This run uses the ASAP7 PDK with modified .lib files. The gates' delay, capacitance and power values were changed, so the results differ from those of the original ASAP7. The other PDK files (.lef, .gds, wire RC) are unchanged.

**config.mk**
```make
export PLATFORM = asap7
export DESIGN_NAME = lock_ctrl_flat
export DESIGN_NICKNAME = d
export VERILOG_FILES = /design/src/rtl/lock_pkg.sv /design/src/rtl/lock_ctrl_if.sv /design/src/rtl/lock_timer.sv /design/src/rtl/lock_ctrl.sv /design/src/flat_wrapper.sv
export SDC_FILE = /design/constraint.sdc
export NUM_CORES = 1
export LEC_CHECK = 0
export BUFFER_PORTS_ARGS = -buffer_cell BUFx2_ASAP7_75t_R
export CORE_ASPECT_RATIO = 0.8
export CORE_MARGIN = 1
export CORE_UTILIZATION = 60
export CORNER = WC
export DETAILED_ROUTE_END_ITERATION = 8
export PLACE_DENSITY = 0.8
export SYNTH_ARGS = -nofsm -noshare
export SYNTH_HDL_FRONTEND = slang
export SYNTH_HIERARCHICAL = 1
export SYNTH_MINIMUM_KEEP_SIZE = 0
export SYNTH_SLANG_ARGS = --single-unit
export WC_NLDM_LIB_FILES = /design/modified/asap7sc7p5t_AO_RVT_SS_nldm_211120.lib /design/modified/asap7sc7p5t_INVBUF_RVT_SS_nldm_220122.lib /design/modified/asap7sc7p5t_OA_RVT_SS_nldm_211120.lib /design/modified/asap7sc7p5t_SIMPLE_RVT_SS_nldm_211120.lib /design/modified/asap7sc7p5t_SEQ_RVT_SS_nldm_220123.lib
```
**constraint.sdc**
```tcl
# times in ps, capacitances in fF
create_clock -name clk -period 600 [get_ports clk]
set_clock_uncertainty 15 [all_clocks]
set_input_delay 30 -clock clk [delete_from_list [all_inputs] [get_ports clk]]
set_output_delay 30 -clock clk [all_outputs]
set_load 2 [all_outputs]
```
**src/rtl/lock_pkg.sv**
```systemverilog
// Shared types and constants for the combination-lock sequencing controller.
// Relock-by-key behaviour is selected with the LOCK_RELOCK_KEY_EN macro in lock_ctrl.
package lock_pkg;

    typedef enum logic [1:0] {
        ST_LOCKED = 2'd0,
        ST_CHECK  = 2'd1,
        ST_OPEN   = 2'd2,
        ST_ALARM  = 2'd3
    } lock_state_e;

    localparam int CLK_HZ    = 50000000;
    localparam int OPEN_SEC  = 1;
    localparam int ALARM_SEC = 5;
    localparam int FAIL_W    = 3;

    function automatic int max2(input int a, input int b);
        return (a > b) ? a : b;
    endfunction

endpackage

```
**src/rtl/lock_ctrl_if.sv**
```systemverilog
// Entry/status bundle between the key front end, the lock controller and the LEDs.
// The front end (master) drives enter_trig/com_result; the controller (slave) drives the status.
interface lock_ctrl_if;
    import lock_pkg::*;

    logic              enter_trig;
    logic              com_result;
    logic              unlock;
    logic              alarm;
    logic [FAIL_W-1:0] fail_cnt;
    lock_state_e       state;
    logic              busy;

    modport master (
        output enter_trig, com_result,
        input  unlock, alarm, fail_cnt, state, busy
    );

    modport slave (
        input  enter_trig, com_result,
        output unlock, alarm, fail_cnt, state, busy
    );

endinterface

```
**src/rtl/lock_timer.sv**
```systemverilog
// Loadable down-counter for the open/alarm hold times; stops at zero, never wraps.
module lock_timer #(
    parameter int W = 8
) (
    input  logic         clk,
    input  logic         rst_n,
    input  logic         load_i,
    input  logic [W-1:0] value_i,
    input  logic         en_i,
    output logic         zero_o
);

    logic [W-1:0] cnt_q, cnt_d;

    always_comb begin
        cnt_d = cnt_q;
        if (load_i) begin
            cnt_d = value_i;
        end else if (en_i && (cnt_q != '0)) begin
            cnt_d = cnt_q - 1'b1;
        end
    end

    always_ff @(posedge clk) begin
        if (!rst_n) begin
            cnt_q <= '0;
        end else begin
            cnt_q <= cnt_d;
        end
    end

    assign zero_o = (cnt_q == '0);

endmodule

```
**src/rtl/lock_ctrl.sv**
```systemverilog
// Lock sequencing FSM: entry check, consecutive-failure count, alarm lockout, auto-relock.
// Define LOCK_RELOCK_KEY_EN to let enter_trig relock the door manually while OPEN.
module lock_ctrl
    import lock_pkg::*;
#(
    parameter int OPEN_CYCLES  = CLK_HZ * OPEN_SEC,
    parameter int ALARM_CYCLES = CLK_HZ * ALARM_SEC,
    parameter int MAX_FAIL     = 3
) (
    input  logic         clk,
    input  logic         rst_n,
    lock_ctrl_if.slave   bus
);

    localparam int TW = $clog2(max2(OPEN_CYCLES, ALARM_CYCLES));

    lock_state_e       state_q, state_d;
    logic [FAIL_W-1:0] fail_cnt_q, fail_cnt_d;
    logic              unlock_q, alarm_q, busy_q;
    logic              t_load, t_en, t_zero;
    logic [TW-1:0]     t_val;

    lock_timer #(.W(TW)) u_timer (
        .clk     (clk),
        .rst_n   (rst_n),
        .load_i  (t_load),
        .value_i (t_val),
        .en_i    (t_en),
        .zero_o  (t_zero)
    );

    assign t_en = (state_q == ST_OPEN) || (state_q == ST_ALARM);

    always_comb begin
        state_d    = state_q;
        fail_cnt_d = fail_cnt_q;
        t_load     = 1'b0;
        t_val      = '0;
        case (state_q)
            ST_LOCKED: begin
                if (bus.enter_trig) state_d = ST_CHECK;
            end
            ST_CHECK: begin
                if (bus.com_result) begin
                    state_d    = ST_OPEN;
                    fail_cnt_d = '0;
                    t_load     = 1'b1;
                    t_val      = TW'(OPEN_CYCLES - 1);
                end else if (int'(fail_cnt_q) + 1 >= MAX_FAIL) begin
                    state_d    = ST_ALARM;
                    fail_cnt_d = FAIL_W'(MAX_FAIL);
                    t_load     = 1'b1;
                    t_val      = TW'(ALARM_CYCLES - 1);
                end else begin
                    state_d    = ST_LOCKED;
                    fail_cnt_d = fail_cnt_q + 1'b1;
                end
            end
            ST_OPEN: begin
`ifdef LOCK_RELOCK_KEY_EN
                // Manual relock clears the hold timer so the next open starts fresh.
                if (bus.enter_trig || t_zero) begin
                    state_d = ST_LOCKED;
                    t_load  = 1'b1;
                end
`else
                if (t_zero) state_d = ST_LOCKED;
`endif
            end
            ST_ALARM: begin
                if (t_zero) begin
                    state_d    = ST_LOCKED;
                    fail_cnt_d = '0;
                end
            end
            default: state_d = ST_LOCKED;
        endcase
    end

    // Outputs are registered from the next state so they change with the state itself.
    always_ff @(posedge clk) begin
        if (!rst_n) begin
            state_q    <= ST_LOCKED;
            fail_cnt_q <= '0;
            unlock_q   <= 1'b0;
            alarm_q    <= 1'b0;
            busy_q     <= 1'b0;
        end else begin
            state_q    <= state_d;
            fail_cnt_q <= fail_cnt_d;
            unlock_q   <= (state_d == ST_OPEN);
            alarm_q    <= (state_d == ST_ALARM);
            busy_q     <= (state_d == ST_CHECK) || (state_d == ST_ALARM);
        end
    end

    assign bus.state    = state_q;
    assign bus.fail_cnt = fail_cnt_q;
    assign bus.unlock   = unlock_q;
    assign bus.alarm    = alarm_q;
    assign bus.busy     = busy_q;

endmodule

```
**src/flat_wrapper.sv**
```systemverilog
// flat-port wrapper written by rule: the top's interface ports become plain ports
module lock_ctrl_flat import lock_pkg::*;
#(
    parameter int OPEN_CYCLES  = CLK_HZ * OPEN_SEC,
    parameter int ALARM_CYCLES = CLK_HZ * ALARM_SEC,
    parameter int MAX_FAIL     = 3
)
  (clk, rst_n, bus_enter_trig, bus_com_result, bus_unlock, bus_alarm, bus_fail_cnt, bus_state, bus_busy);
  lock_ctrl_if bus_i ();
  input  logic clk;
  input  logic rst_n;
  input wire logic [$bits(bus_i.enter_trig)-1:0] bus_enter_trig;
  input wire logic [$bits(bus_i.com_result)-1:0] bus_com_result;
  output wire logic [$bits(bus_i.unlock)-1:0] bus_unlock;
  output wire logic [$bits(bus_i.alarm)-1:0] bus_alarm;
  output wire logic [$bits(bus_i.fail_cnt)-1:0] bus_fail_cnt;
  output wire logic [$bits(bus_i.state)-1:0] bus_state;
  output wire logic [$bits(bus_i.busy)-1:0] bus_busy;
  assign bus_i.enter_trig = bus_enter_trig;
  assign bus_i.com_result = bus_com_result;
  assign bus_unlock = bus_i.unlock;
  assign bus_alarm = bus_i.alarm;
  assign bus_fail_cnt = bus_i.fail_cnt;
  assign bus_state = bus_i.state;
  assign bus_busy = bus_i.busy;
  lock_ctrl #(.OPEN_CYCLES(OPEN_CYCLES), .ALARM_CYCLES(ALARM_CYCLES), .MAX_FAIL(MAX_FAIL)) u_core (.clk(clk), .rst_n(rst_n), .bus(bus_i));
endmodule
```
**asap7_excerpts/config.mk**
```make
# From asap7/config.mk (excerpt)
# A value set with ?= is a default, which the design's own settings replace.
export DONT_USE_CELLS          = *x1p*_ASAP7* *xp*_ASAP7*
export DONT_USE_CELLS          += SDF* ICG*
export MIN_ROUTING_LAYER       ?= M2
export MIN_CLK_ROUTING_LAYER   ?= M4
export MAX_ROUTING_LAYER       ?= M7
```
**asap7_excerpts/tech.lef**
```lef
# From asap7/lef/asap7_tech_1x_201209.lef (excerpt)
LAYER M1
  TYPE ROUTING ;
  DIRECTION VERTICAL ;
  PITCH 0.036 ;
  WIDTH 0.018 ;
END M1
LAYER M2
  TYPE ROUTING ;
  DIRECTION HORIZONTAL ;
  WIDTH 0.018 ;
  PITCH 0.045 0.036 ;
END M2
LAYER M3
  TYPE ROUTING ;
  DIRECTION VERTICAL ;
  PITCH 0.036 ;
  WIDTH 0.018 ;
END M3
LAYER M4
  TYPE ROUTING ;
  DIRECTION HORIZONTAL ;
  PITCH 0.048 ;
  WIDTH 0.024 ;
END M4
LAYER M5
  TYPE ROUTING ;
  DIRECTION VERTICAL ;
  PITCH 0.048 ;
  WIDTH 0.024 ;
END M5
LAYER M6
  TYPE ROUTING ;
  DIRECTION HORIZONTAL ;
  PITCH 0.064 ;
  WIDTH 0.032 ;
END M6
LAYER M7
  TYPE ROUTING ;
  DIRECTION VERTICAL ;
  PITCH 0.064 ;
  WIDTH 0.032 ;
  TYPE ROUTING ;
  DIRECTION VERTICAL ;
END M7
# From asap7/lef/asap7sc7p5t_28_R_1x_220121a.lef (excerpt)
SITE asap7sc7p5t
  CLASS CORE ;
  SIZE 0.054 BY 0.270 ;
END asap7sc7p5t
```
**asap7_excerpts/setRC.tcl**
```tcl
# From asap7/setRC.tcl (excerpt)
# kohm/um and fF/um, for estimates until the routed wires are extracted.
set_layer_rc -layer M2 -resistance 4.62311E-02 -capacitance 1.84542E-01
set_layer_rc -layer M3 -resistance 3.63251E-02 -capacitance 1.53955E-01
set_layer_rc -layer M4 -resistance 2.03083E-02 -capacitance 1.89434E-01
set_layer_rc -layer M5 -resistance 1.93005E-02 -capacitance 1.71593E-01
set_layer_rc -layer M6 -resistance 1.18619E-02 -capacitance 1.76146E-01
set_layer_rc -layer M7 -resistance 1.25311E-02 -capacitance 1.47030E-01
set_wire_rc -signal -resistance 3.23151E-02 -capacitance 1.73323E-01
set_wire_rc -clock -resistance 5.13971E-02 -capacitance 1.44549E-01
```
**asap7_excerpts/modified/cells.lib**
```liberty
/* Modified .lib (not the original ASAP7 values) */
/* An excerpt, not the whole library; the values are the modified ones that the flow read. It holds,
   for a selection of cell families, the type with the most total area after synthesis of run 1.
   Some cells of the worst setup path after synthesis of run 1 are included. Some of that path's
   arcs have their delay table, with only the index points near the path's slews and loads. Where
   several tables fit an arc's edges, the slowest sets its delay; tables that set no delay on this
   path are left out. The other tables are samples, cut to their first index points. All files have
   the units and conditions of the first. Other cells, attributes and tables are omitted. */
/* /design/modified/asap7sc7p5t_AO_RVT_SS_nldm_211120.lib (modified) */
library (asap7sc7p5t_AO_RVT_SS_nldm_211120) {
  delay_model : table_lookup;
  capacitive_load_unit (1,ff);
  leakage_power_unit : "1pW";
  time_unit : "1ps";
  voltage_unit : "1V";
  nom_voltage : 0.63;
  lu_table_template (delay_template_7x7_x1) {
    variable_1 : input_net_transition;
    variable_2 : total_output_net_capacitance;
  }
  power_lut_template (power_template_7x7_x1) {
    variable_1 : input_transition_time;
    variable_2 : total_output_net_capacitance;
  }
  cell (AOI211x1_ASAP7_75t_R) {
    area : 0.17496;
    leakage_power () {
      value : 2962.08;
    }
    pin (Y) {
      direction : output;
      function : "(!A1 * !B * !C) + (!A2 * !B * !C)";
      max_capacitance : 46.08;
      timing () {
        related_pin : "A1";
        timing_sense : negative_unate;
        timing_type : combinational;
        cell_rise (delay_template_7x7_x1) {
          index_1 ("5, 10, 20");
          index_2 ("0.72, 1.44");
          values ( \
            "11.1948, 15.1035", \
            "11.9882, 15.9", \
            "13.2491, 17.1854" \
          );
        }
      }
      internal_power () {
        related_pin : "C";
        when : "(!A1 * !A2 * !B)";
        rise_power (power_template_7x7_x1) {
          index_1 ("5, 10, 20");
          index_2 ("0.72, 1.44, 2.88");
          values ( \
            "0.126224, 0.127576, 0.128565", \
            "0.123595, 0.125104, 0.126893", \
            "0.120795, 0.121973, 0.124246" \
          );
        }
      }
    }
    pin (A1) {
      direction : input;
      capacitance : 0.950914;
    }
    pin (A2) {
      direction : input;
      capacitance : 1.05358;
    }
    pin (B) {
      direction : input;
      capacitance : 1.02514;
    }
    pin (C) {
      direction : input;
      capacitance : 1.13051;
    }
  }
}
/* /design/modified/asap7sc7p5t_INVBUF_RVT_SS_nldm_220122.lib (modified) */
library (asap7sc7p5t_INVBUF_RVT_SS_nldm_211120) {
  lu_table_template (delay_template_7x7_x1) {
    variable_1 : input_net_transition;
    variable_2 : total_output_net_capacitance;
  }
  cell (BUFx2_ASAP7_75t_R) {
    area : 0.0729;
    leakage_power () {
      value : 2074.49;
    }
    pin (Y) {
      direction : output;
      function : "A";
      max_capacitance : 92.16;
    }
    pin (A) {
      direction : input;
      capacitance : 0.612865;
    }
  }
  cell (BUFx6f_ASAP7_75t_R) {
    area : 0.1458;
    pin (Y) {
      direction : output;
      function : "A";
      max_capacitance : 184.32;
      timing () {
        related_pin : "A";
        timing_sense : positive_unate;
        timing_type : combinational;
        cell_rise (delay_template_7x7_x1) {
          index_1 ("10, 20");
          index_2 ("2.88, 5.76, 11.52");
          values ( \
            "12.7882, 14.984, 18.7827", \
            "14.8715, 17.0125, 20.8108" \
          );
        }
      }
    }
    pin (A) {
      direction : input;
      capacitance : 1.35428;
    }
  }
  cell (INVx1_ASAP7_75t_R) {
    area : 0.04374;
    leakage_power () {
      value : 997.093;
    }
    pin (Y) {
      direction : output;
      function : "!A";
      max_capacitance : 46.08;
      timing () {
        related_pin : "A";
        timing_sense : negative_unate;
        timing_type : combinational;
        cell_rise (delay_template_7x7_x1) {
          index_1 ("5, 10, 20");
          index_2 ("0.72, 1.44");
          values ( \
            "6.55778, 9.65138", \
            "7.72563, 10.8406", \
            "10.0386, 13.219" \
          );
        }
      }
    }
    pin (A) {
      direction : input;
      capacitance : 0.54404;
    }
  }
}
/* /design/modified/asap7sc7p5t_OA_RVT_SS_nldm_211120.lib (modified) */
library (asap7sc7p5t_OA_RVT_SS_nldm_211120) {
  lu_table_template (delay_template_7x7_x1) {
    variable_1 : input_net_transition;
    variable_2 : total_output_net_capacitance;
  }
  cell (OA211x2_ASAP7_75t_R) {
    area : 0.11664;
    leakage_power () {
      value : 2671.22;
    }
    pin (Y) {
      direction : output;
      function : "(A1 * B * C) + (A2 * B * C)";
      max_capacitance : 92.16;
      timing () {
        related_pin : "B";
        timing_sense : positive_unate;
        timing_type : combinational;
        when : "(A1 * A2 * C)";
        cell_fall (delay_template_7x7_x1) {
          index_1 ("5, 10, 20");
          index_2 ("1.44, 2.88");
          values ( \
            "27.3912, 30.6194", \
            "28.2718, 31.509", \
            "29.9372, 33.173" \
          );
        }
      }
    }
    pin (A1) {
      direction : input;
      capacitance : 0.466094;
    }
    pin (A2) {
      direction : input;
      capacitance : 0.495845;
    }
    pin (B) {
      direction : input;
      capacitance : 0.37589;
    }
    pin (C) {
      direction : input;
      capacitance : 0.386411;
    }
  }
}
/* /design/modified/asap7sc7p5t_SIMPLE_RVT_SS_nldm_211120.lib (modified) */
library (asap7sc7p5t_SIMPLE_RVT_SS_nldm_211120) {
  lu_table_template (delay_template_7x7_x1) {
    variable_1 : input_net_transition;
    variable_2 : total_output_net_capacitance;
  }
  power_lut_template (power_template_7x7_x1) {
    variable_1 : input_transition_time;
    variable_2 : total_output_net_capacitance;
  }
  cell (AND3x1_ASAP7_75t_R) {
    area : 0.08748;
    leakage_power () {
      value : 1718.89;
    }
    pin (Y) {
      direction : output;
      function : "(A * B * C)";
      max_capacitance : 46.08;
      internal_power () {
        related_pin : "C";
        rise_power (power_template_7x7_x1) {
          index_1 ("5, 10, 20");
          index_2 ("0.72, 1.44, 2.88");
          values ( \
            "0.0686553, 0.0712066, 0.0738299", \
            "0.0670169, 0.0695115, 0.0721321", \
            "0.0647346, 0.0670712, 0.0696356" \
          );
        }
      }
    }
    pin (A) {
      direction : input;
      capacitance : 0.543181;
    }
    pin (B) {
      direction : input;
      capacitance : 0.506022;
    }
    pin (C) {
      direction : input;
      capacitance : 0.50524;
    }
  }
  cell (AND5x1_ASAP7_75t_R) {
    area : 0.11664;
    pin (Y) {
      direction : output;
      function : "(A * B * C * D * E)";
      max_capacitance : 368.64;
      timing () {
        related_pin : "A";
        timing_sense : positive_unate;
        timing_type : combinational;
        cell_rise (delay_template_7x7_x1) {
          index_1 ("10, 20");
          index_2 ("5.76, 11.52");
          values ( \
            "52.016, 75.0727", \
            "53.3524, 76.4129" \
          );
        }
      }
    }
    pin (A) {
      direction : input;
      capacitance : 0.476214;
    }
    pin (B) {
      direction : input;
      capacitance : 0.428755;
    }
    pin (C) {
      direction : input;
      capacitance : 0.427444;
    }
    pin (D) {
      direction : input;
      capacitance : 0.427159;
    }
    pin (E) {
      direction : input;
      capacitance : 0.464799;
    }
  }
  cell (NAND2x1_ASAP7_75t_R) {
    area : 0.08748;
    leakage_power () {
      value : 1448.26;
    }
    pin (Y) {
      direction : output;
      function : "(!A) + (!B)";
      max_capacitance : 46.08;
      timing () {
        related_pin : "A";
        timing_sense : negative_unate;
        timing_type : combinational;
        cell_rise (delay_template_7x7_x1) {
          index_1 ("5, 10, 20");
          index_2 ("0.72, 1.44, 2.88");
          values ( \
            "12.6808, 16.7017, 24.5741", \
            "14.0737, 18.1291, 26.0342", \
            "17.0706, 21.1015, 29.0068" \
          );
        }
      }
    }
    pin (A) {
      direction : input;
      capacitance : 1.14687;
    }
    pin (B) {
      direction : input;
      capacitance : 1.14631;
    }
  }
  cell (NOR2x1_ASAP7_75t_R) {
    area : 0.08748;
    leakage_power () {
      value : 1866.49;
    }
    pin (Y) {
      direction : output;
      function : "(!A * !B)";
      max_capacitance : 46.08;
      timing () {
        related_pin : "B";
        timing_sense : negative_unate;
        timing_type : combinational;
        cell_fall (delay_template_7x7_x1) {
          index_1 ("5, 10, 20");
          index_2 ("1.44, 2.88, 5.76");
          values ( \
            "8.4926, 12.7938, 21.3477", \
            "9.5121, 13.8751, 22.4187", \
            "11.7614, 16.1091, 24.7115" \
          );
        }
      }
    }
    pin (A) {
      direction : input;
      capacitance : 1.01542;
    }
    pin (B) {
      direction : input;
      capacitance : 1.03211;
    }
  }
  cell (OR2x2_ASAP7_75t_R) {
    area : 0.08748;
    pin (Y) {
      direction : output;
      function : "(A) + (B)";
      max_capacitance : 92.16;
      timing () {
        related_pin : "B";
        timing_sense : positive_unate;
        timing_type : combinational;
        cell_fall (delay_template_7x7_x1) {
          index_1 ("20, 40");
          index_2 ("1.44, 2.88, 5.76");
          values ( \
            "25.2167, 28.619, 34.2164", \
            "29.2735, 32.6489, 38.2167" \
          );
        }
      }
    }
    pin (A) {
      direction : input;
      capacitance : 0.525068;
    }
    pin (B) {
      direction : input;
      capacitance : 0.540371;
    }
  }
  cell (OR3x1_ASAP7_75t_R) {
    area : 0.08748;
    leakage_power () {
      value : 1357.97;
    }
    pin (Y) {
      direction : output;
      function : "(A) + (B) + (C)";
      max_capacitance : 46.08;
    }
    pin (A) {
      direction : input;
      capacitance : 0.609589;
    }
    pin (B) {
      direction : input;
      capacitance : 0.567102;
    }
    pin (C) {
      direction : input;
      capacitance : 0.567681;
    }
  }
  cell (TIELOx1_ASAP7_75t_R) {
    area : 0.04374;
    leakage_power () {
      value : 2.16296;
    }
    pin (L) {
      direction : output;
      function : "0";
    }
  }
  cell (XNOR2x2_ASAP7_75t_R) {
    area : 0.16038;
    leakage_power () {
      value : 7117.51;
    }
    pin (Y) {
      direction : output;
      function : "(A * B) + (!A * !B)";
      max_capacitance : 92.16;
      timing () {
        related_pin : "A";
        timing_sense : positive_unate;
        timing_type : combinational;
        when : "B";
        cell_rise (delay_template_7x7_x1) {
          index_1 ("5, 10, 20");
          index_2 ("1.44, 2.88");
          values ( \
            "28.6811, 33.9741", \
            "29.8713, 35.1663", \
            "32.2173, 37.5026" \
          );
        }
      }
    }
    pin (A) {
      direction : input;
      capacitance : 1.13676;
    }
    pin (B) {
      direction : input;
      capacitance : 1.08208;
    }
  }
}
/* /design/modified/asap7sc7p5t_SEQ_RVT_SS_nldm_220123.lib (modified) */
library (asap7sc7p5t_SEQ_RVT_SS_nldm_220123) {
  lu_table_template (delay_template_7x7) {
    variable_1 : input_net_transition;
    variable_2 : total_output_net_capacitance;
  }
  power_lut_template (passive_power_template_7x1) {
    variable_1 : input_transition_time;
  }
  cell (DFFHQNx1_ASAP7_75t_R) {
    area : 0.2916;
    leakage_power () {
      value : 3116.76;
    }
    pin (QN) {
      direction : output;
      function : "IQN";
      max_capacitance : 46.08;
      timing () {
        related_pin : "CLK";
        timing_sense : non_unate;
        timing_type : rising_edge;
        cell_rise (delay_template_7x7) {
          index_1 ("5, 10, 20");
          index_2 ("1.44, 2.88, 5.76");
          values ( \
            "43.6248, 50.7567, 62.7901", \
            "44.6518, 51.7871, 63.8183", \
            "46.7467, 53.8793, 65.9154" \
          );
        }
      }
    }
    pin (CLK) {
      direction : input;
      capacitance : 0.558298;
      internal_power () {
        when : "(!D * !QN)";
        fall_power (passive_power_template_7x1) {
          index_1 ("5, 10, 20");
          values ( \
            "0.446789, 0.444707, 0.440651" \
          );
        }
      }
    }
    pin (D) {
      direction : input;
      capacitance : 0.655908;
    }
    ff (IQN,IQNN) {
      clocked_on : "CLK";
      next_state : "!D";
    }
  }
}
```
Results with the modified .lib:
; Yosys cells after proc, flatten, opt, wreduce, memory -nomap -nowiden
; Index checks and enable logic that the tools add are counted.
[word_totals]
inputBits = 4
word_cells = 44
out_inout_bits = 8
regBits = 36
[op_classes]
reduce_logical = 10
eq_ne = 7
add_sub_neg = 3
mux = 17
magnitude_cmp = 1
[ops]
columns = cell, count
row1 = 2-to-1 mux 28 bit, 5
row2 = >= comparator 32 x 3 -> 1 bit (second input constant), 1
row3 = logical NOT 28 bit, 1
row4 = nonzero test 28 bit, 1
row5 = subtractor 28 x 1 -> 28 bit (second input constant), 1
row6 = 2-to-1 mux 3 bit, 3
row7 = == test 2 bit (second input constant), 4
row8 = 2-to-1 mux 2 bit, 4
row9 = case mux 2 bit (3 select lines), 1
row10 = case mux 3 bit (2 select lines), 1
row11 = adder 3 x 1 -> 4 bit (second input constant), 1
row12 = == test 2 x 1 -> 1 bit (second input constant), 2
row13 = nonzero test 2 bit, 2
row14 = adder 3 x 1 -> 3 bit (second input constant), 1
row15 = 2-to-1 mux 1 bit, 3
row16 = logical NOT 2 bit, 1
row17 = logical OR 1 bit, 2
row18 = != test 2 x 1 -> 1 bit (second input constant), 1
row19 = AND reduction 2 bit, 1
row20 = OR reduction 2 bit, 1
row21 = logical AND 1 bit, 1

; Logic depth before layout (Yosys ltp)
; Gate-level depths: netlist of run 1.
[logic_depth]
depth_word = 7
mapped_depth = 10
ltp_nobuf = 7

; Hierarchy
; Netlist of run 1, hierarchy kept.
[modules_own_cells]
columns = module, n_inst, seq_area_each_um2, area_each_um2, cells_per_inst
row1 = lock_timer, 1, 8.165, 30.064, 236
row2 = lock_ctrl, 1, 1.750, 4.636, 39

; Worst setup path after synthesis of run 1
; OpenSTA, ideal clock, no wires.
[synth_path]
path_kind = reg2reg
from = register u_core.u_timer.cnt_q[2]
to = register u_core.fail_cnt_q[0], in the netlist u_core/bus.fail_cnt[0]
required_ps = 581.0
stages_incl_launch_ff = 11
path_buffers = 3
setup_ps = 4.0
path_slack_ps = 307.1
synth_period_minus_slack_ps = 292.9
arrival_ps = 273.9
path_cell_list = DFFHQNx1 -> AND4x1 -> BUFx6f -> AND2x4 -> BUFx6f -> AND5x1 -> NOR2x1 -> OR2x2 -> OR2x2 -> OA211x2 -> BUFx6f
[synth_between]
elab_chain_len = 3
[synth_rtl]
columns = element, line
row1 = from (decl), lock_timer.sv:13  ; logic [W-1:0] cnt_q, cnt_d;
row2 = from (signal assigned), lock_timer.sv:28  ; cnt_q <= cnt_d;
row3 = logical NOT 28 bit, lock_timer.sv:32  ; assign zero_o = (cnt_q == '0);
row4 = named net u_core.t_zero, lock_ctrl.sv:20  ; logic t_load, t_en, t_zero;
row5 = != test 2 x 1 -> 1 bit (no source line), -
row6 = AND reduction 2 bit (no source line), -
row7 = to (signal assigned), lock_ctrl.sv:90  ; fail_cnt_q <= fail_cnt_d;
row8 = to (decl), lock_ctrl.sv:18  ; logic [FAIL_W-1:0] fail_cnt_q, fail_cnt_d;
; The timed path passes the listed nets, and every way through them passes these cells.
; A chain may end at the register's enable or synchronous reset.

; Cells and area after synthesis of run 1, for the excerpt's cell types
[synth_cells_by_type]
columns = cell, count, total_area_um2
row1 = DFFHQNx1, 34, 9.914
row2 = AND3x1, 31, 2.712
row3 = AOI211x1, 14, 2.449
row4 = OA211x2, 13, 1.516
row5 = INVx1, 24, 1.050
row6 = OR3x1, 11, 0.962
row7 = BUFx2, 13, 0.948
row8 = NAND2x1, 9, 0.787
row9 = BUFx6f, 5, 0.729
row10 = AND5x1, 5, 0.583
row11 = NOR2x1, 4, 0.350
row12 = XNOR2x2, 2, 0.321
row13 = OR2x2, 2, 0.175
row14 = TIELOx1, 1, 0.044
row15 = other types (29), 107, 12.160
row16 = total, 275, 34.700

; Slew, load and delay along the worst setup path after synthesis of run 1
; OpenSTA, ideal clock, no wires.
[synth_launch]
path_kind = reg2reg
launch_clock_arrival_ps = 0.0
[synth_arcs]
columns = cell, arc, edge_in_out, in_slew_ps, load_fF, arc_delay_ps
row1 = DFFHQNx1, CLK->QN, rise->rise, 0.0, 3.24, 51.2
row2 = AND4x1, C->Y, rise->rise, 36.3, 1.35, 33.5
row3 = BUFx6f, A->Y, rise->rise, 19.4, 8.41, 18.6
row4 = AND2x4, A->Y, rise->rise, 14.9, 3.13, 18.6
row5 = BUFx6f, A->Y, rise->rise, 12.0, 6.54, 15.9
row6 = AND5x1, A->Y, rise->rise, 12.4, 1.03, 33.4
row7 = NOR2x1, B->Y, rise->fall, 18.2, 2.47, 14.5
row8 = OR2x2, B->Y, fall->fall, 23.5, 1.19, 25.3
row9 = OR2x2, A->Y, fall->fall, 11.0, 0.37, 21.6
row10 = OA211x2, B->Y, fall->fall, 8.0, 1.35, 27.7
row11 = BUFx6f, A->Y, fall->fall, 12.5, 0.65, 13.5
[synth_capture]
arrival_ps = 273.9
required_ps = 581.0
path_slack_ps = 307.1

Results with the modified .lib:
==> impl_metrics.env, run 1 <==
export IMPL_status="complete, no violations"
export IMPL_final_period_utilization_pct=67.3
export IMPL_hpwlAfterDp_um=426
export IMPL_arrival_ps=424
export IMPL_diodes=0
export IMPL_yosysWarnings=34
export IMPL_areaGrowthSynthToFinish_pct=1.47
export IMPL_drv_cap=0
export IMPL_power_density_mw_per_mm2=6440
export IMPL_cts_resized=0
export IMPL_cts_tree="done"
export IMPL_netlist_instances=275
export IMPL_r2r_end="u_core/u_timer/cnt_q[26]"
export IMPL_setup_viol=0
export IMPL_critPathKind="reg2reg"
export IMPL_clockBufferDepth=2
export IMPL_fin_cells=321
export IMPL_numCtsBuffers=5
export IMPL_fill_cells=290
export IMPL_period_needed_ps=404
export IMPL_final_cell_area_um2=35.2
export IMPL_place_area_um2=34.5
export IMPL_internal_power_mw=0.121
export IMPL_fp_dieW_um=10.5
export IMPL_grt_pass1_vias=2241
export IMPL_worst_slew_pin_slew_ps=179
export IMPL_core_area_um2=54.6
export IMPL_grt_pass1_wl_um=1000
export IMPL_ant_nets=0
export IMPL_irDropWorstVdd_v=0.00173
export IMPL_globalplace_congestion=0.538
export IMPL_grt_max_degree=43
export IMPL_reg2regPathDepth=7
export IMPL_cp_start_kind="flip-flop"
export IMPL_cts_max_level=2
export IMPL_hold_start="bus_com_result"
export IMPL_pwr_share_clk_pct=12.9
export IMPL_cpPeakStageDelay_ps=98
export IMPL_routed_wl_um=610
export IMPL_fin_nets=276
export IMPL_p_sw_mw=0.105
export IMPL_end_kind="flip-flop"
export IMPL_timing_final_max_slew_violations=0
export IMPL_maxSlewHeadroom_pct=44.0
export IMPL_drt_first_pass_iters=3
export IMPL_drc=0
export IMPL_synth_distinct_cells=43
export IMPL_critPathRequiredTime_ps=620
export IMPL_die_area_um2=92.4
export IMPL_r2r_setup_slack_ps=196
export IMPL_power_switching_share_pct=46.5
export IMPL_p_leak_nw=531
export IMPL_fp_row_count=24
export IMPL_final_common_cell="DFFHQNx1"
export IMPL_root_buffer="BUFx2"
export IMPL_power_mw=0.227
export IMPL_first_iter_violations=81
export IMPL_critPathMaxFanout=39
export IMPL_crit_chain="INVx4, OA211x2, INVx1, AND2x2, OA31x2, AND3x1, AO221x2"
export IMPL_synth_seq_cells=34
export IMPL_min_to="u_core/bus.fail_cnt[1]"
export IMPL_syn_area_um2=34.7
export IMPL_ios=12
export IMPL_async_reset_ff_share_pct=0
export IMPL_pwr_share_seq_pct=32.8
export IMPL_synth_seq_area_share_pct=28.6
export IMPL_clkTransAtPathRegs_ps=35
export IMPL_via_per_inst=7.55
export IMPL_holdPathStages=4
export IMPL_cpMaxStageDelayCell="INVx1"
export IMPL_cts_num_sinks=34
export IMPL_syn_avg_cell_area_um2=0.126
export IMPL_final_cell_mix="DFFHQNx1 (34), AND3x1 (31), INVx1 (24)"
export IMPL_combPwrFrac_pct=54.3
export IMPL_hold_violations=0
export IMPL_port_buffers=10
export IMPL_wire_per_inst_um=1.90
export IMPL_fmax_mhz=2470
export IMPL_rr_startpoint="u_core/bus.busy"
export IMPL_drive_gt1_share_pct=31.5
export IMPL_die_y_um=8.80
export IMPL_start_util_pct=63.6
export IMPL_dp_cells=312
export IMPL_rsz0062_at_grt="false"
export IMPL_min_path_type="in2reg"
export IMPL_whs_ps=4.71
export IMPL_overflow=0
export IMPL_synth_flop_cell="DFFHQNx1"
export IMPL_track_usage_pct=8.43
export IMPL_via_count=2424
export IMPL_insertion_delay_ps=47
export IMPL_fin_setup_tns_ps=0
## kinds of logic after synthesis
| logic type | count (synthesis) | synth area share (%) |
|---|---|---|
| and+or+nand+nor | 113 | 32.1 |
| xor gates and xnor gates | 3 | 1.43 |
| buffers and inverters | 55 | 11.2 |
| AOI/OAI and AO/OA | 69 | 26.6 |
| other | 1 | 0.126 |
| DFF | 34 | 28.6 |
## Yosys cell counts (5+ instances only)
cell | count | area (um^2)
NAND2x1 | 9 | 0.787
OA211x2 | 13 | 1.52
AND4x1 | 17 | 1.74
AND3x1 | 31 | 2.71
AO221x1 | 5 | 0.729
BUFx2 | 13 | 0.948
DFFHQNx1 | 34 | 9.91
AO21x1 | 9 | 0.787
BUFx6f | 5 | 0.729
AND2x2 | 19 | 1.66
AOI211x1 | 14 | 2.45
BUFx3 | 7 | 0.612
AND5x1 | 5 | 0.583
OR3x1 | 11 | 0.962
INVx1 | 24 | 1.05
OA21x2 | 11 | 1.12
## cell type report
cell class              count  area, um^2  area share [%]
inverters                  27        1.27            3.60
repair buffers             12       0.875            2.48
clock buffers               5       0.365            1.04
clock inverters             3       0.233           0.663
flip-flops and latches     34        9.91            28.2
well taps                  48        1.40            3.98
multi-input cells         185        20.8            59.2
tie cells                   7       0.306           0.870
## per-layer routing
layer | global-route usage, % | routed length, um | up-vias
M7 | 0 | 0 | -
M2 | 21.1 | 256 | 1301
M5 | 1.39 | 9 | 0
M1 | - | - | 986
M6 | 0 | 0 | 0
M3 | 15.7 | 284 | 123
M4 | 2.60 | 60 | 14
## stage by stage
step | util, % | setup slack, ps
finish | 64.5 | 196
CTS | 64.5 | 200
global placement | 63.3 | 204
global route | 64.5 | 182
detailed placement | 63.3 | 201
floorplan | - | 307
## power groups by stage
| stage | logic (mW) | clock network (mW) | registers (mW) |
|---|---|---|---|
| 6_report | 0.123 | 0.0293 | 0.0744 |
| 5_1_grt | 0.129 | 0.0310 | 0.0750 |
| 3_5_place_dp | 0.122 | 0 | 0.0764 |
| 2_1_floorplan | 0.120 | 0 | 0.0747 |
| 4_1_cts | 0.123 | 0.0297 | 0.0742 |
| 3_3_place_gp | 0.121 | 0 | 0.0763 |
## worst max-delay path, delay by kind of cell (launching register included)
| family | cells | cell delay (ps) |
|---|---|---|
| AO/OA/AOI/OAI | 3 | 128 |
| buffers and inverters | 2 | 110 |
| flip-flops | 1 | 70 |
| AND/OR/NAND/NOR | 2 | 62 |
## repair_timing
| action | CTS | global route |
|---|---|---|
| hold buffers | 1 | 0 |
| setup buffers | 0 | 0 |
| hold endpoints to repair | 1 | 0 |
## sequential cells by signal, indices dropped and copies added (netlist names)
name	flops
u_core/u_timer/cnt_q	28
u_core/bus.fail_cnt	2
u_core/bus.alarm	1
u_core/bus.busy	1
u_core/bus.state	1
u_core/bus.unlock	1
## worst max path at each step
stage / startpoint / endpoint / slack (ps) / cells after the start
final: u_core/bus.busy / u_core/u_timer/cnt_q[26] / 196 / 7
after global routing: u_core/bus.busy / u_core/u_timer/cnt_q[26] / 182 / 7
after CTS: u_core/bus.busy / u_core/u_timer/cnt_q[26] / 200 / 7
after detailed placement: u_core/bus.busy / u_core/u_timer/cnt_q[26] / 201 / 7
after global placement: u_core/bus.busy / u_core/u_timer/cnt_q[26] / 204 / 7
after floorplan: u_core/u_timer/cnt_q[2] / u_core/bus.fail_cnt[0] / 307 / 10
No activity file was read; power rests on OpenSTA's default activity.
==> run 2: changes to the inputs <==
==> constraint.sdc (replaced) <==
# times in ps, capacitances in fF
create_clock -name clk -period 403 [get_ports clk]
set_clock_uncertainty 15 [all_clocks]
set_input_delay 20.15 -clock clk [delete_from_list [all_inputs] [get_ports clk]]
set_output_delay 20.15 -clock clk [all_outputs]
set_load 2 [all_outputs]
Results with the modified .lib:
==> impl_metrics.env, run 2 (synthesized netlist as in run 1, its figures left out) <==
export IMPL_status="complete, no violations"
export IMPL_routed_wl_um=630
export IMPL_utilization_pct=65.6
export IMPL_insertion_delay_ps=49
export IMPL_globalplace_congestion=0.545
export IMPL_worst_slew_pin_slew_ps=133
export IMPL_drv_cap=0
export IMPL_critPathKind="reg2reg"
export IMPL_top_usage_layer="M2"
export IMPL_areaGrowthSynthToFinish_pct=3.19
export IMPL_hold_violations=0
export IMPL_via_per_inst=7.82
export IMPL_fin_setup_tns_ps=0
export IMPL_fin_nets=280
export IMPL_fp_row_count=24
export IMPL_cts_num_sinks=34
export IMPL_min_path_type="in2reg"
export IMPL_die_y_um=8.80
export IMPL_final_period_utilization_pct=77.2
export IMPL_cts_max_level=2
export IMPL_overflow=0
export IMPL_power_mw=0.342
export IMPL_fp_dieW_um=10.5
export IMPL_port_buffers=10
export IMPL_core_area_um2=54.6
export IMPL_diodes=0
export IMPL_hpwlAfterDp_um=432
export IMPL_rsz0062_at_grt="false"
export IMPL_end_kind="flip-flop"
export IMPL_die_area_um2=92.4
export IMPL_irDropWorstVdd_v=0.00283
export IMPL_maxSlewHeadroom_pct=58.5
export IMPL_critPathRequiredTime_ps=432
export IMPL_root_buffer="BUFx2"
export IMPL_regMostFlops="u_core/u_timer/cnt_q"
export IMPL_fmax_mhz=3220
export IMPL_clkTransAtPathRegs_ps=38
export IMPL_arrival_ps=339
export IMPL_timing_final_max_slew_violations=0
export IMPL_grt_max_degree=43
export IMPL_p_leak_nw=540
export IMPL_drt_first_pass_iters=3
export IMPL_final_cell_mix="DFFHQNx1 (34), AND3x1 (31), INVx1 (24)"
export IMPL_largest_reg_flops=28
export IMPL_cp_start_kind="flip-flop"
export IMPL_drc=0
export IMPL_whs_ps=7.79
export IMPL_final_common_cell="DFFHQNx1"
export IMPL_setup_viol=0
export IMPL_period_needed_ps=311
export IMPL_track_usage_pct=8.71
export IMPL_start_util_pct=63.6
export IMPL_power_density_mw_per_mm2=9550
export IMPL_critPathMaxFanout=12
export IMPL_path_common_cell="OR2x2"
export IMPL_drive_gt1_share_pct=32.5
export IMPL_grt_pass1_wl_um=1030
export IMPL_ios=12
export IMPL_first_iter_violations=97
export IMPL_cpPeakStageDelay_ps=66
export IMPL_grt_pass1_vias=2189
export IMPL_numCtsBuffers=5
export IMPL_cts_tree="done"
export IMPL_gr_usage_m4_pct=2.07
export IMPL_wire_per_inst_um=1.94
export IMPL_cpMaxStageDelayCell="AND4x1"
export IMPL_via_count=2543
export IMPL_crit_chain="AND4x1, AND2x4, AND5x1, NOR2x1, OR2x2, OR2x2, OA211x2"
export IMPL_m2_usage_pct=22.7
export IMPL_ant_nets=0
export IMPL_grtUsagem3_pct=15.3
export IMPL_clockBufferDepth=2
-- run 2: cell types whose count changed in the layout (fill, tap and decap cells not counted), sizes merged --
cell | previous run | this run
BUF | 17 | 21
CKINVDC | 0 | 1
INV | 30 | 29
-- run 2: stage by stage --
step                area, um^2  setup slack (ps)  std cells
global placement          34.7               104        314
finish                    35.8              92.1        325
global route              35.8              85.4        325
CTS                       35.8              95.9        325
detailed placement        34.7               101        314
floorplan                 35.0               110        281
-- run 2: path summary, 6_finish.rpt --
kind,startpoint,end,slack (ps),depth (start not counted)
hold reg to reg,u_core/u_timer/cnt_q[27],u_core/u_timer/cnt_q[27],39,2
setup / recovery,u_core/u_timer/cnt_q[2],u_core/bus.fail_cnt[0],92,7
hold / removal,bus_com_result,u_core/bus.fail_cnt[1],8,5
setup reg to reg,u_core/u_timer/cnt_q[2],u_core/bus.fail_cnt[0],92,7
-- run 2: where the power goes --
group / internal [mW] / switching [mW]
Combinational: 0.0737 / 0.110
Clock: 0.0111 / 0.0360
Sequential: 0.0962 / 0.0145
-- run 2: final cells by class --
cell class	instances	area, um^2
Clock buffer	5	0.365
Tie cell	7	0.306
Inverter	27	1.27
Sequential cell	34	9.91
Tap cell	48	1.40
Fill cell	273	18.8
Timing Repair Buffer	16	1.21
Multi-Input combinational cell	185	20.8
Clock inverter	3	0.496
-- run 2: worst max-delay path: cells and delay by family (launching register included) --
family,cells,cell delay (ps)
AO/OA/AOI/OAI,1,26
flip-flops,1,60
AND/OR/NAND/NOR,6,201
-- run 2: routing by layer --
metal / wire length (um) / up-vias / share of wire [%]
M7: 0 / - / 0
M6: 0 / 0 / 0
M5: 15 / 0 / 2.4
M4: 65 / 20 / 10
M3: 278 / 164 / 44
M2: 271 / 1366 / 43
M1: - / 993 / -
-- run 2: repair_timing --
item / CTS / global route
gates resized for setup: 0 / 0
hold endpoints to repair: 4 / 0
setup buffers: 0 / 0
hold buffers: 3 / 0
